### src/rtl/seq_alu_w.sv
// seq_alu_w: multi-cycle serial-operand ALU (add, sub, signed Booth mul, unsigned restoring div).
// Latency: B captured at edge t0 -> ready in cycles t0+N+1, t0+N+2 (N=1 add/sub, N=W mul/div).
// Backpressure: none; valid is only honoured in IDLE (A beat) and LOAD_B (B beat), ignored otherwise.
//
// Ports:
//   clk       - single clock, rising edge
//   rst       - asynchronous active-high reset
//   in        - operand beat (A, then B)
//   op_codes  - 00 add, 01 sub, 10 mul (signed), 11 div (unsigned); sampled with A
//   valid     - qualifies in / op_codes
//   o         - result word (word0 while in OUT_LO, word1 while in OUT_HI)
//   ready     - high for the two result cycles
//   busy      - high whenever the FSM is not IDLE
//   div0      - pulse with word0 of a divide by zero
module seq_alu_w #(
  parameter int W = 8
) (
  input  logic         clk,
  input  logic         rst,
  input  logic [W-1:0] in,
  input  logic [1:0]   op_codes,
  input  logic         valid,
  output logic [W-1:0] o,
  output logic         ready,
  output logic         busy,
  output logic         div0
);

  localparam int CNT_W = $clog2(W + 1);

  localparam logic [1:0] OP_ADD = 2'b00;
  localparam logic [1:0] OP_SUB = 2'b01;
  localparam logic [1:0] OP_MUL = 2'b10;

  typedef enum logic [2:0] {
    IDLE   = 3'd0,
    LOAD_B = 3'd1,
    EXEC   = 3'd2,
    OUT_LO = 3'd3,
    OUT_HI = 3'd4
  } state_t;

  state_t           state;
  logic [1:0]       op;
  logic [W-1:0]     b;
  // acc: Booth high half / divide remainder / add-sub word1.
  // q:   holds A on capture; Booth low half / divide quotient / add-sub word0.
  logic [W-1:0]     acc;
  logic [W-1:0]     q;
  logic             q_m1;
  logic [CNT_W-1:0] cnt;

  logic [W-1:0]     acc_nx;
  logic [W-1:0]     q_nx;
  logic             q_m1_nx;
  logic [W:0]       sum;
  logic [W:0]       diff;
  logic [W:0]       booth;
  logic [W:0]       rem_sh;
  logic [W:0]       trial;
  logic             rem_ge;

  assign busy = (state != IDLE);

  // One iteration of the selected operation, computed from the current registers.
  always_comb begin
    sum     = {1'b0, q} + {1'b0, b};
    diff    = {1'b0, q} - {1'b0, b};

    // Booth add/sub is done one bit wider so that subtracting -2^(W-1)
    // cannot overflow; the shift then drops the extra bit back out.
    booth   = {acc[W-1], acc};
    case ({q[0], q_m1})
      2'b01:   booth = {acc[W-1], acc} + {b[W-1], b};
      2'b10:   booth = {acc[W-1], acc} - {b[W-1], b};
      default: booth = {acc[W-1], acc};
    endcase

    // Restoring divide: shift next dividend bit into the partial remainder.
    // A set top bit means the shifted remainder already exceeds any W-bit
    // divisor, so the trial subtraction's borrow is only meaningful otherwise.
    rem_sh  = {acc, q[W-1]};
    trial   = rem_sh - {1'b0, b};
    rem_ge  = rem_sh[W] | ~trial[W];

    acc_nx  = acc;
    q_nx    = q;
    q_m1_nx = q_m1;
    case (op)
      OP_ADD: begin
        q_nx   = sum[W-1:0];
        acc_nx = {{(W-1){1'b0}}, sum[W]};
      end
      OP_SUB: begin
        q_nx   = diff[W-1:0];
        acc_nx = {{(W-1){1'b0}}, diff[W]};
      end
      OP_MUL: begin
        acc_nx  = booth[W:1];
        q_nx    = {booth[0], q[W-1:1]};
        q_m1_nx = q[0];
      end
      default: begin
        if (rem_ge) begin
          acc_nx = trial[W-1:0];
          q_nx   = {q[W-2:0], 1'b1};
        end else begin
          acc_nx = rem_sh[W-1:0];
          q_nx   = {q[W-2:0], 1'b0};
        end
      end
    endcase
  end

  always_ff @(posedge clk or posedge rst) begin
    if (rst) begin
      state <= IDLE;
      op    <= 2'b00;
      b     <= '0;
      acc   <= '0;
      q     <= '0;
      q_m1  <= 1'b0;
      cnt   <= '0;
      o     <= '0;
      ready <= 1'b0;
      div0  <= 1'b0;
    end else begin
      ready <= 1'b0;
      div0  <= 1'b0;
      case (state)
        IDLE: begin
          if (valid) begin
            q     <= in;
            op    <= op_codes;
            state <= LOAD_B;
          end
        end
        LOAD_B: begin
          if (valid) begin
            b     <= in;
            acc   <= '0;
            q_m1  <= 1'b0;
            cnt   <= op[1] ? CNT_W'(W) : CNT_W'(1);
            state <= EXEC;
          end
        end
        EXEC: begin
          acc  <= acc_nx;
          q    <= q_nx;
          q_m1 <= q_m1_nx;
          cnt  <= cnt - CNT_W'(1);
          if (cnt == CNT_W'(1)) begin
            // Final iteration: word0 goes straight to the output register,
            // word1 is left in acc for the next cycle.
            state <= OUT_LO;
            ready <= 1'b1;
            o     <= q_nx;
            div0  <= (op == 2'b11) && (b == '0);
          end
        end
        OUT_LO: begin
          state <= OUT_HI;
          ready <= 1'b1;
          o     <= acc;
        end
        OUT_HI: begin
          state <= IDLE;
        end
        default: begin
          state <= IDLE;
        end
      endcase
    end
  end

endmodule

### config.mk
export PLATFORM = asap7
export DESIGN_NAME = seq_alu_w
export DESIGN_NICKNAME = d
export VERILOG_FILES = /design/src/rtl/seq_alu_w.sv
export SDC_FILE = /design/constraint.sdc
export NUM_CORES = 1
export LEC_CHECK = 0
export BUFFER_PORTS_ARGS = -buffer_cell BUFx2_ASAP7_75t_R
export CORE_UTILIZATION = 51
export CORNER = BC
export DETAILED_ROUTE_END_ITERATION = 10
export PLACE_DENSITY = 0.7
export SLEW_MARGIN = 25
export SYNTH_ARGS = -nofsm -noshare
export SYNTH_HDL_FRONTEND = slang
export SYNTH_SLANG_ARGS = --single-unit
### constraint.sdc
# times in ps, capacitances in fF
create_clock -name clk -period 760 [get_ports clk]
set_input_delay 38 -clock clk [delete_from_list [all_inputs] [get_ports clk]]
set_output_delay 38 -clock clk [all_outputs]
set_load 0.5 [all_outputs]
Word-level counts from Yosys, hierarchy flattened
Cells that the tools add are included.
{"block": "op_classes", "add_sub_neg": 6, "mul": 0, "div_mod_pow": 0, "magnitude_cmp": 0, "eq_ne": 14, "n_shift": 0, "mux": 25, "bitwise_logic": 2, "n_reduce_logical": 16}
{"op": "case mux 8 bit (2 select lines)", "n": 3}
{"op": "case mux 8 bit (3 select lines)", "n": 2}
{"op": "two-way mux 8 bit", "n": 4}
{"op": "adder 8 x 8 -> 9 bit", "n": 2}
{"op": "case mux 9 bit (2 select lines)", "n": 1}
{"op": "subtractor 8 x 8 -> 9 bit", "n": 2}
{"op": "case mux 3 bit (4 select lines)", "n": 1}
{"op": "AND reduction 2 bit", "n": 5}
{"op": "two-way mux 3 bit", "n": 3}
{"op": "AND reduction 3 bit", "n": 3}
{"op": "subtractor 9 x 8 -> 9 bit", "n": 1}
{"op": "zero test 8 bit", "n": 1}
{"op": "two-way mux 4 bit", "n": 2}
{"op": "case mux 4 bit (2 select lines)", "n": 1}
{"op": "== test 2 bit, second input constant", "n": 3}
{"op": "== test 3 x 2 -> 1 bit, second input constant", "n": 2}
{"op": "two-way mux 1 bit", "n": 6}
{"op": "!= test 2 bit, second input constant", "n": 3}
{"op": "nonzero test 2 bit", "n": 3}
{"op": "== test 2 x 1 -> 1 bit, second input constant", "n": 2}
{"op": "== test 4 x 1 -> 1 bit, second input constant", "n": 1}
{"op": "!= test 4 x 2 -> 1 bit, second input constant", "n": 1}
{"op": "case mux 1 bit (2 select lines)", "n": 2}
{"op": "subtractor 4 x 1 -> 4 bit, second input constant", "n": 1}
{"op": "other kinds (8)", "n": 8}
{"block": "totals", "regBits": 44, "latchBits": 0, "mem_bits_rw": 0, "mem_bits_ro": 0, "inputBits": 13, "n_memories": 0}

Logic depth before layout (Yosys ltp)
Gate-level depths: netlist of the first run.
{"block": "depth", "depth_word": 7, "depth_mapped": 16, "depth_no_buf": 15}

Least setup slack after synthesis of the first run
No wires, ideal clock.
{"block": "synth_timing", "path_kind": "reg2reg", "startpoint": "reg b[0]", "endpoint": "reg q[0]", "setup_ps": 14.8, "arrival_time_ps": 334.5, "t_required_ps": 745.2, "slack_ps": 410.7, "path_stages_with_launch": 17, "synth_period_minus_slack_ps": 349.3, "cell_sequence": "DFFASRHQNx1 -> BUFx3 -> INVx1 -> NAND2x1 -> FAx1 -> MAJx2 -> MAJx2 -> MAJx2 -> OAI21x1 -> OA21x2 -> FAx1 -> MAJx2 -> NAND2x1 -> OA211x2 -> AO21x1 -> OA211x2 -> AO21x1"}
{"block": "synth_via", "elab_chain_cells": 6, "word_cells_on_any_way": 8, "classes_between": "add/sub (3); mux (3); bitwise (2)"}
{"item": "from (decl)", "line": "45", "rtl": "logic [W-1:0] b;"}
{"item": "from (signal assigned)", "line": "140", "rtl": "b <= in;"}
{"item": "subtractor 9 x 8 -> 9 bit", "line": "83", "rtl": "trial = rem_sh - {1'b0, b};"}
{"item": "inverter 1 bit", "line": "84", "rtl": "rem_ge = rem_sh[W] | ~trial[W];"}
{"item": "OR 1 bit", "line": "84"}
{"item": "two-way mux 1 bit", "line": "104", "rtl": "if (rem_ge) begin"}
{"item": "case mux 8 bit (3 select lines) *", "line": "89", "rtl": "case (op)"}
{"item": "case mux 8 bit (2 select lines) *", "line": "130", "rtl": "case (state)"}
{"item": "to (signal assigned)", "line": "133", "rtl": "q <= in;"}
{"item": "to (signal assigned)", "line": "149", "rtl": "q <= q_nx;"}
{"item": "to (decl)", "line": "49", "rtl": "logic [W-1:0] q;"}
Mark *: on every way between the ends. The rest lies on a longest branch, timed or not.
A chain may end at the register's enable or synchronous reset.

Final worst setup path of the first run
Same ends and word-level chain as after synthesis.

==> results of run 1 <==
state kept, by name (all words and copies together) (netlist names):
register / flops
acc: 8
b: 8
cnt: 4
div0: 1
o: 8
op: 2
q: 8
q_m1: 1
ready: 1
state: 3
worst max-delay path by stage:
stage / startpoint / to / slack [ps] / cells past startpoint
final: b[0]$_DFFE_PP0P_ / q[0]$_DFFE_PP0P_ / 361 / 15
after global routing: b[0]$_DFFE_PP0P_ / q[0]$_DFFE_PP0P_ / 354 / 15
after CTS: b[0]$_DFFE_PP0P_ / q[0]$_DFFE_PP0P_ / 367 / 15
after detailed placement: b[0]$_DFFE_PP0P_ / q[0]$_DFFE_PP0P_ / 370 / 15
after global placement: b[0]$_DFFE_PP0P_ / q[0]$_DFFE_PP0P_ / 375 / 15
after floorplan: b[0]$_DFFE_PP0P_ / q[0]$_DFFE_PP0P_ / 411 / 16
per-layer routing:
| metal | track usage (%) | vias to the layer above | routed length [um] |
|---|---|---|---|
| M7 | 0 | - | 0 |
| M2 | 22.8 | 2522 | 486 |
| M5 | 1.43 | 0 | 17 |
| M6 | 0 | 0 | 0 |
| M1 | - | 1579 | - |
| M3 | 21.3 | 300 | 698 |
| M4 | 1.87 | 26 | 127 |
logic make-up (layout without fill, tap and decap cells):
| family | Yosys count | in the layout | share of synthesized area [%] |
|---|---|---|---|
| AO/OA/AOI/OAI | 146 | 146 | 27.7 |
| AND/OR/NAND/NOR | 107 | 107 | 16.5 |
| adder cells (fa/ha/maj) | 29 | 29 | 7.84 |
| flip-flops | 44 | 44 | 27.9 |
| XOR/XNOR | 41 | 41 | 11.0 |
| other | 1 | 44 | 0.0732 |
| buffers and inverters | 93 | 89 | 8.94 |
where the power goes:
| part | internal [mW] | switching, mW | total, mW |
|---|---|---|---|
| combinational | 0.448 | 0.351 | 0.799 |
| sequential | 0.138 | 0.101 | 0.239 |
| clock | 0.0256 | 0.0303 | 0.0559 |
| total | 0.612 | 0.482 | 1.09 |
metrics by stage:
stage / power (mW) / cells / setup WS (ps) / cell area, um2
finish: 1.09 / 578 / 361 / 63.7
global placement: 1.03 / 571 / 375 / 62.9
CTS: 1.09 / 578 / 367 / 63.7
detailed placement: 1.03 / 571 / 370 / 62.9
global route: 1.13 / 578 / 354 / 63.7
floorplan: 0.977 / 504 / 411 / 61.6
layout make-up:
class / instances / area (um2)
clock inverters: 1 / 0.0875
inverters: 58 / 2.55
clock buffers: 6 / 0.744
multi-input cells: 323 / 37.7
flip-flops and latches: 44 / 16.7
tie cells: 44 / 1.92
well taps: 78 / 2.27
fillers: 642 / 49.5
repair buffers: 24 / 1.76
layout by cell type, fill, tap and decap left out, types with 2 or more instances in the layout:
cell,Yosys,layout
OA22x2,6,6
AOI21x1,2,2
OA211x2,20,20
AO21x1,50,50
OAI21x1,7,7
INVx1,57,57
AO22x1,6,6
AOI22x1,3,3
OA222x2,2,2
MAJx2,17,17
XOR2x2,9,9
NAND2x1,26,26
BUFx4,0,5
DFFASRHQNx1,44,44
NOR2x1,13,13
AO221x1,3,3
AOI211x1,3,3
OAI22x1,12,12
BUFx2,29,23
AO32x1,3,3
AND2x2,10,10
FAx1,12,12
XNOR2x2,32,32
OR2x2,21,21
AND3x1,10,10
OA21x2,26,26
TIEHIx1,1,44
OR3x1,17,17
AND4x1,5,5
worst max-delay path, stage by stage, from the launching register on:
cell	delay, ps
DFFASRHQNx1	68
INVx1	27
NAND2x1	18
FAx1	22
MAJx2	26
MAJx2	23
MAJx2	22
OAI21x1	6
OA21x2	20
FAx1	19
MAJx2	33
NAND2x1	27
OA211x2	28
AO21x1	14
OA211x2	19
AO21x1	12
==> qor.yml, run 1 <==
status: "completed"
leakagePower_nw: 35.6
portBuffers: 23
place_congestion: 0.574
ctsHtreeMaxLevel: 2
synth_common_cells: "INVx1, AO21x1, DFFASRHQNx1"
whs_ps: 6.85
cts_resized: 0
postCtsSetupBuffers: 0
crit_fanout: 10
clock_skew_ps: 3.94
cts_made_buffers: 5
maxCapViolCount: 0
ff2ff_setup_slack_ps: 361
grt_pass1_wl_um: 2060
clk_latency_ps: 44
crit_path_start_kind: "flop"
hp-class: "input port to flop"
cts_tree: "built"
clk_pin_slew_ps: 20
synth_area_um2: 59.7
globalRouteOverflowTotal: 0
finalHoldViolCount: 0
wire_per_inst_um: 2.30
power-per-cell-area_mw_per_mm2: 17200
grtUsageTotal_pct: 9.83
slew_violations: 0
grt_max_degree: 45
avgSynthCellArea_um2: 0.130
synth.most_common_cell: "INVx1"
die_h_um: 12.8
regToRegStartpoint: "b[0]$_DFFE_PP0P_"
drive_above_1_share_pct: 36.0
start_util_pct: 52.8
async_flop_share_pct: 100
drtIter0Drc: 61
ys.flop_type: "DFFASRHQNx1"
core.rowCount: 39
setup_violations: 0
criticalPathCategory: "flop to flop"
fin_nets: 525
seq_area_frac_synth_pct: 27.9
area.growth.synth_to_final_pct: 6.64
whs_path_depth: 2
synthCells: 461
fmax_ghz: 2.51
drc_errors: 0
yosysTopAreaCellShare_pct: 27.9
min-delay-start: "op_codes[0]"
ant_nets: 0
setup_tns_ps: 0
chipWidth_um: 12.8
crit_required_ps: 790
period_minus_slack_ps: 399
ios: 24
hold_end: "op[0]$_DFFE_PP0P_"
yosys_warnings: 1
n_antenna_cell: 0
tightest_slew_ps: 152
dpl.hpwl_um: 954
first_pass_iters: 4
end_kind: "flop"
ir_drop_mv: 6.96
period_share_pct: 52.5
holdBufCountCts: 0
die-area_um2: 164
slew-limit-headroom_pct: 52.5
clock_sinks: 44
synthTopCellsByArea: "DFFASRHQNx1, XNOR2x2, AO21x1"
rsz0062_at_grt: "no"
cts-root-buf: "BUFx4"
cts_max_path_buffers: 2
num_vias: 4427
routed_via_density: 7.66
timing.rr.end: "q[0]$_DFFE_PP0P_"
synth_top_area_cell: "DFFASRHQNx1"
synth-seq-cells: 44
grt_pass1_vias: 4025
crit_arrival_ps: 429
routed_wl_um: 1330
fin_util_pct: 56.3
synth_cell_type_count: 40
core_um2: 113
r2r_cells: 15
Power figures use the tool's default switching activity.
==> inputs of run 2 (changes only) <==
- ABC_AREA: not set -> 1
- PLACE_DENSITY: 0.7 -> 0.73
- clock period: 760 -> 350 ps (I/O delays scaled with it)
==> run 2 against run 1 <==
Compared with the run above: maximum frequency is 23% higher; die area is 0.42% higher; non-clock buffer count is 21 higher; via count is 2.4% higher; clock skew is 1.2 ps lower; synthesized area is 0.51% higher; utilization is 2.6 points higher; design area is 5.2% higher; hold slack worse by 0.89 ps; register-to-register slack worse by 330 ps; flip-flop and latch count stayed put; count of clock-buffer cells in the layout is 1 higher; critical path type unchanged.
==> qor.yml, run 2 <==
maxCapViolCount: 0
wire_per_inst_um: 2.06
crit_path_start_kind: "flop"
area.growth.synth_to_final_pct: 11.6
synthCells: 486
synth_area_um2: 60.0
final-seq-area_um2: 16.7
setup_tns_ps: 0
multi_input_area_um2: 38.0
synth_cell_type_count: 38
die_h_um: 12.8
dpl.hpwl_um: 1050
clock_skew_ps: 2.77
cts_max_path_buffers: 2
finalHoldViolCount: 0
crit_required_ps: 387
num_vias: 4532
portBuffers: 23
globalRouteOverflowTotal: 0
clk_pin_slew_ps: 20
clk_latency_ps: 43
routed_via_density: 7.07
core.rowCount: 39
fmax_ghz: 3.09
final_common_cell: "INVx1"
critical-path-slowest-cell: "DFFASRHQNx1"
ios: 24
period_share_pct: 92.4
clock_sinks: 44
grt_pass1_wl_um: 2130
core_um2: 114
yosysTopAreaCellShare_pct: 27.8
die-area_um2: 165
setup_violations: 0
cts_tree: "built"
critical-path-max-stage-delay_ps: 45
drtIter0Drc: 90
avgSynthCellArea_um2: 0.124
layout_common_cells: "INVx1, AO21x1, DFFASRHQNx1, TIEHIx1, NAND2x1"
grt_pass1_vias: 4197
end_kind: "flop"
synth_common_cells: "INVx1, AO21x1, DFFASRHQNx1"
routed_wl_um: 1320
grt_max_degree: 30
grtUsageTotal_pct: 10.1
status: "completed"
cts_made_buffers: 5
fill_cells: 632
fin_nets: 588
seq_area_frac_synth_pct: 27.8
criticalPathCategory: "flop to flop"
crit_fanout: 9
crit_arrival_ps: 360
async_flop_share_pct: 100
hp-class: "input port to flop"
synth_top_area_cell: "DFFASRHQNx1"
slew-limit-headroom_pct: 65.1
synthTopCellsByArea: "DFFASRHQNx1, AO21x1, OAI21x1"
yosys_warnings: 1
period_minus_slack_ps: 324
place_congestion: 0.615
tightest_slew_ps: 112
path_cells: "INVx1 -> NAND2x1 -> FAx1 -> INVx1 -> AO21x1 -> AOI21x1 -> AOI21x1 -> OA21x2 -> FAx1 -> INVx1 -> AOI21x1 -> BUFx3 -> NOR2x1 -> AO21x1 -> NAND2x1 -> AND3x1 -> OAI22x1"
rsz0062_at_grt: "no"
cts-root-buf: "BUFx4"
chipWidth_um: 12.8
start_util_pct: 52.8
ant_nets: 0
ys.flop_type: "DFFASRHQNx1"
ctsHtreeMaxLevel: 2
drive_above_1_share_pct: 24.5
first_pass_iters: 5
slew_violations: 0
cts_resized: 0
drc_errors: 0
synth-seq-cells: 44
n_antenna_cell: 0
holdBufCountCts: 13
synth.most_common_cell: "INVx1"
postCtsSetupBuffers: 0
-- run 2: changes by cell type after synthesis, sizes merged, moves of 10 or more --
cell | previous run | this run
OR2 | 21 | 0
OAI21 | 7 | 34
NAND2 | 26 | 44
NOR2 | 14 | 39
OR3 | 17 | 0
OA211 | 20 | 3
INV | 58 | 83
XNOR2 | 32 | 5
BUF | 35 | 18
AOI21 | 2 | 25
AND2 | 10 | 22
OAI22 | 12 | 2
MAJ | 17 | 5
-- run 2: path summary, 6_finish.rpt --
path                                  start                  to  slack (ps)  cells after the start
max                        b[0]$_DFFE_PP0P_  acc[2]$_DFFE_PP0P_          26                     17
min                                   in[4]    b[4]$_DFFE_PP0P_           6                      4
max reg2reg                b[0]$_DFFE_PP0P_  acc[2]$_DFFE_PP0P_          26                     17
min reg2reg                q[5]$_DFFE_PP0P_    q[5]$_DFFE_PP0P_          42                      1
max in group asynchronous               rst    q[6]$_DFFE_PP0P_         268                      4
min in group asynchronous               rst  acc[2]$_DFFE_PP0P_           9                      3
-- run 2: logic make-up (layout without fill, tap and decap cells) --
group	after synthesis	in the layout	synth area share [%]
AO/OA/AOI/OAI	168	168	30.8
AND/OR/NAND/NOR	132	132	21.2
buffers and inverters	101	135	8.84
flip-flops	44	44	27.8
XOR/XNOR	23	23	6.17
adder cells (fa/ha/maj)	17	17	5.17
other	1	44	0.0729
-- run 2: final cells by class --
| class | count | share of cell area (%) |
|---|---|---|
| Inverter | 83 | 5.70 |
| Sequential cell | 44 | 24.9 |
| Multi-Input combinational cell | 340 | 56.7 |
| Tap cell | 78 | 3.40 |
| Tie cell | 44 | 2.87 |
| Clock buffer | 7 | 1.28 |
| Timing Repair Buffer | 45 | 5.09 |
-- run 2: stage by stage --
step           instances  setup slack [ps]  area, um2  hold WS [ps]  utilization (%)
2_1_floorplan        529              12.9       61.9          20.4                -
6_report             641              26.5       67.0          5.96             58.9
3_5_place_dp         621              30.7       65.2          32.4             57.3
5_1_grt              641              11.7       67.0          5.57             58.9
4_1_cts              641              27.2       67.0          6.27             58.9
3_3_place_gp         621              35.5       65.2          32.4             57.3
-- run 2: worst max-delay path, delay by kind of cell (launching register included) --
| kind | cells | cell delay (ps) |
|---|---|---|
| compound gates | 7 | 105 |
| buf+inv | 4 | 70 |
| simple gates | 4 | 51 |
| fa+ha+maj | 2 | 45 |
| flops | 1 | 45 |
-- run 2: per-layer routing --
layer,wire [um],global-route usage [%]
M7,0,0
M6,0,0
M5,27,2.02
M4,125,2.08
M3,692,21.7
M2,477,23.3
Power of run 2 is left out: the tool's default activity adds up to more than one toggle a clock period on the data nets, which glitch-free logic cannot reach.
==> inputs of run 3 (changes only) <==
- CORE_ASPECT_RATIO: not set -> 1.1
==> run 3 against run 2 <==
Compared with the run above: first-iteration DRC count is 26% higher; non-clock buffer count down 1; clock skew is 1.2 ps higher; design area barely moved; sequential share of layout area hardly changed; flip-flop and latch count unchanged; via count rose by 0.13%; hold slack improved by 0.29 ps; utilization decreased by 0.19 points; highest routed layer unchanged.
==> qor.yml, run 3 (synthesis gave the netlist of run 2 again) <==
clock_sinks: 44
path_cells: "INVx1 -> NAND2x1 -> FAx1 -> INVx1 -> AO21x1 -> AOI21x1 -> AOI21x1 -> OA21x2 -> FAx1 -> INVx1 -> AOI21x1 -> BUFx3 -> AO21x1 -> AO21x1 -> OA211x2 -> OAI22x1"
crit_required_ps: 381
maxCapViolCount: 0
start_util_pct: 52.6
setup_tns_ps: 0
chipWidth_um: 12.3
finalHoldViolCount: 0
crit_path_start_kind: "flop"
status: "completed"
ios: 24
drive_above_1_share_pct: 24.5
crit_fanout: 9
critical-path-slowest-cell: "DFFASRHQNx1"
portBuffers: 23
fmax_ghz: 3.12
globalRouteOverflowTotal: 0
rsz0062_at_grt: "no"
drc_errors: 0
grt_pass1_wl_um: 2150
slew-limit-headroom_pct: 53.2
end_kind: "flop"
cts_made_buffers: 5
critical-path-max-stage-delay_ps: 45
layout_common_cells: "INVx1, AO21x1, DFFASRHQNx1, TIEHIx1, NAND2x1"
postCtsSetupBuffers: 0
period_minus_slack_ps: 321
routed_via_density: 7.04
ctsHtreeMaxLevel: 2
cts_resized: 0
core.rowCount: 41
num_vias: 4538
area.growth.synth_to_final_pct: 11.6
cts_tree: "built"
clock_skew_ps: 3.96
period_share_pct: 91.7
holdBufCountCts: 12
die-area_um2: 165
slew_violations: 0
grtUsageTotal_pct: 10.2
routed_wl_um: 1330
hp-class: "input port to asynchronous set/reset pin"
crit_arrival_ps: 352
ant_nets: 0
clk_pin_slew_ps: 21
die_h_um: 13.4
cts-root-buf: "BUFx4"
dpl.hpwl_um: 1070
clk_latency_ps: 45
grt_max_degree: 24
setup_violations: 0
core_um2: 114
fin_nets: 587
n_antenna_cell: 0
cts_max_path_buffers: 2
wire_per_inst_um: 2.07
tightest_slew_ps: 150
final_common_cell: "INVx1"
criticalPathCategory: "flop to flop"
place_congestion: 0.603
drtIter0Drc: 113
first_pass_iters: 4
grt_pass1_vias: 4243
run 3: cell count changes in the layout (fill, tap and decap cells not counted), sizes merged:
cell | previous run | this run
BUF | 52 | 50
INV | 83 | 85
run 3: area by class of cell:
class                   instances  area [um2]
clock buffers                   6       0.685
inverters                      83        3.82
tie cells                      44        1.92
well taps                      82        2.39
multi-input cells             340        38.0
flip-flops and latches         44        16.7
fillers                       646        47.2
repair buffers                 44        3.34
clock inverters                 2       0.175
run 3: worst paths after layout:
check	start	depth (start not counted)	slack [ps]	to
max	b[0]$_DFFE_PP0P_	16	29	acc[3]$_DFFE_PP0P_
min	rst	2	6	ready$_DFF_PP0_
max reg2reg	b[0]$_DFFE_PP0P_	16	29	acc[3]$_DFFE_PP0P_
min reg2reg	cnt[1]$_DFFE_PP0P_	1	40	cnt[1]$_DFFE_PP0P_
max in group asynchronous	rst	3	267	q[3]$_DFFE_PP0P_
min in group clk	in[5]	4	7	b[5]$_DFFE_PP0P_
run 3: routing by layer:
metal  part of all wire (%)  routed length (um)  global-route usage, %
M2                       35                 463                   23.2
M3                       54                 715                   22.3
M4                      8.9                 119                   1.88
M5                      2.5                  33                   2.21
M6                        0                   0                      0
M7                        0                   0                      0
run 3: worst max-delay path: cells and delay by family, from the launching register on:
family                     cells  cell delay, ps
and+or+nand+nor                1              15
buffers and inverters          4              69
DFF                            1              45
AOI/OAI and AO/OA              9             140
adders and majority gates      2              38
run 3: stage by stage:
stage	area (um2)	setup WS (ps)	cells	util (%)	hold WS, ps
3_5_place_dp	65.3	30.9	625	57.2	32.6
2_1_floorplan	61.9	12.9	529	-	20.4
3_3_place_gp	65.3	36.1	625	57.2	32.5
4_1_cts	67.0	29.4	645	58.7	6.31
5_1_grt	67.0	17.4	645	58.7	5.46
6_report	67.0	29.0	645	58.7	6.25
Power of run 3 is left out for the same reason.
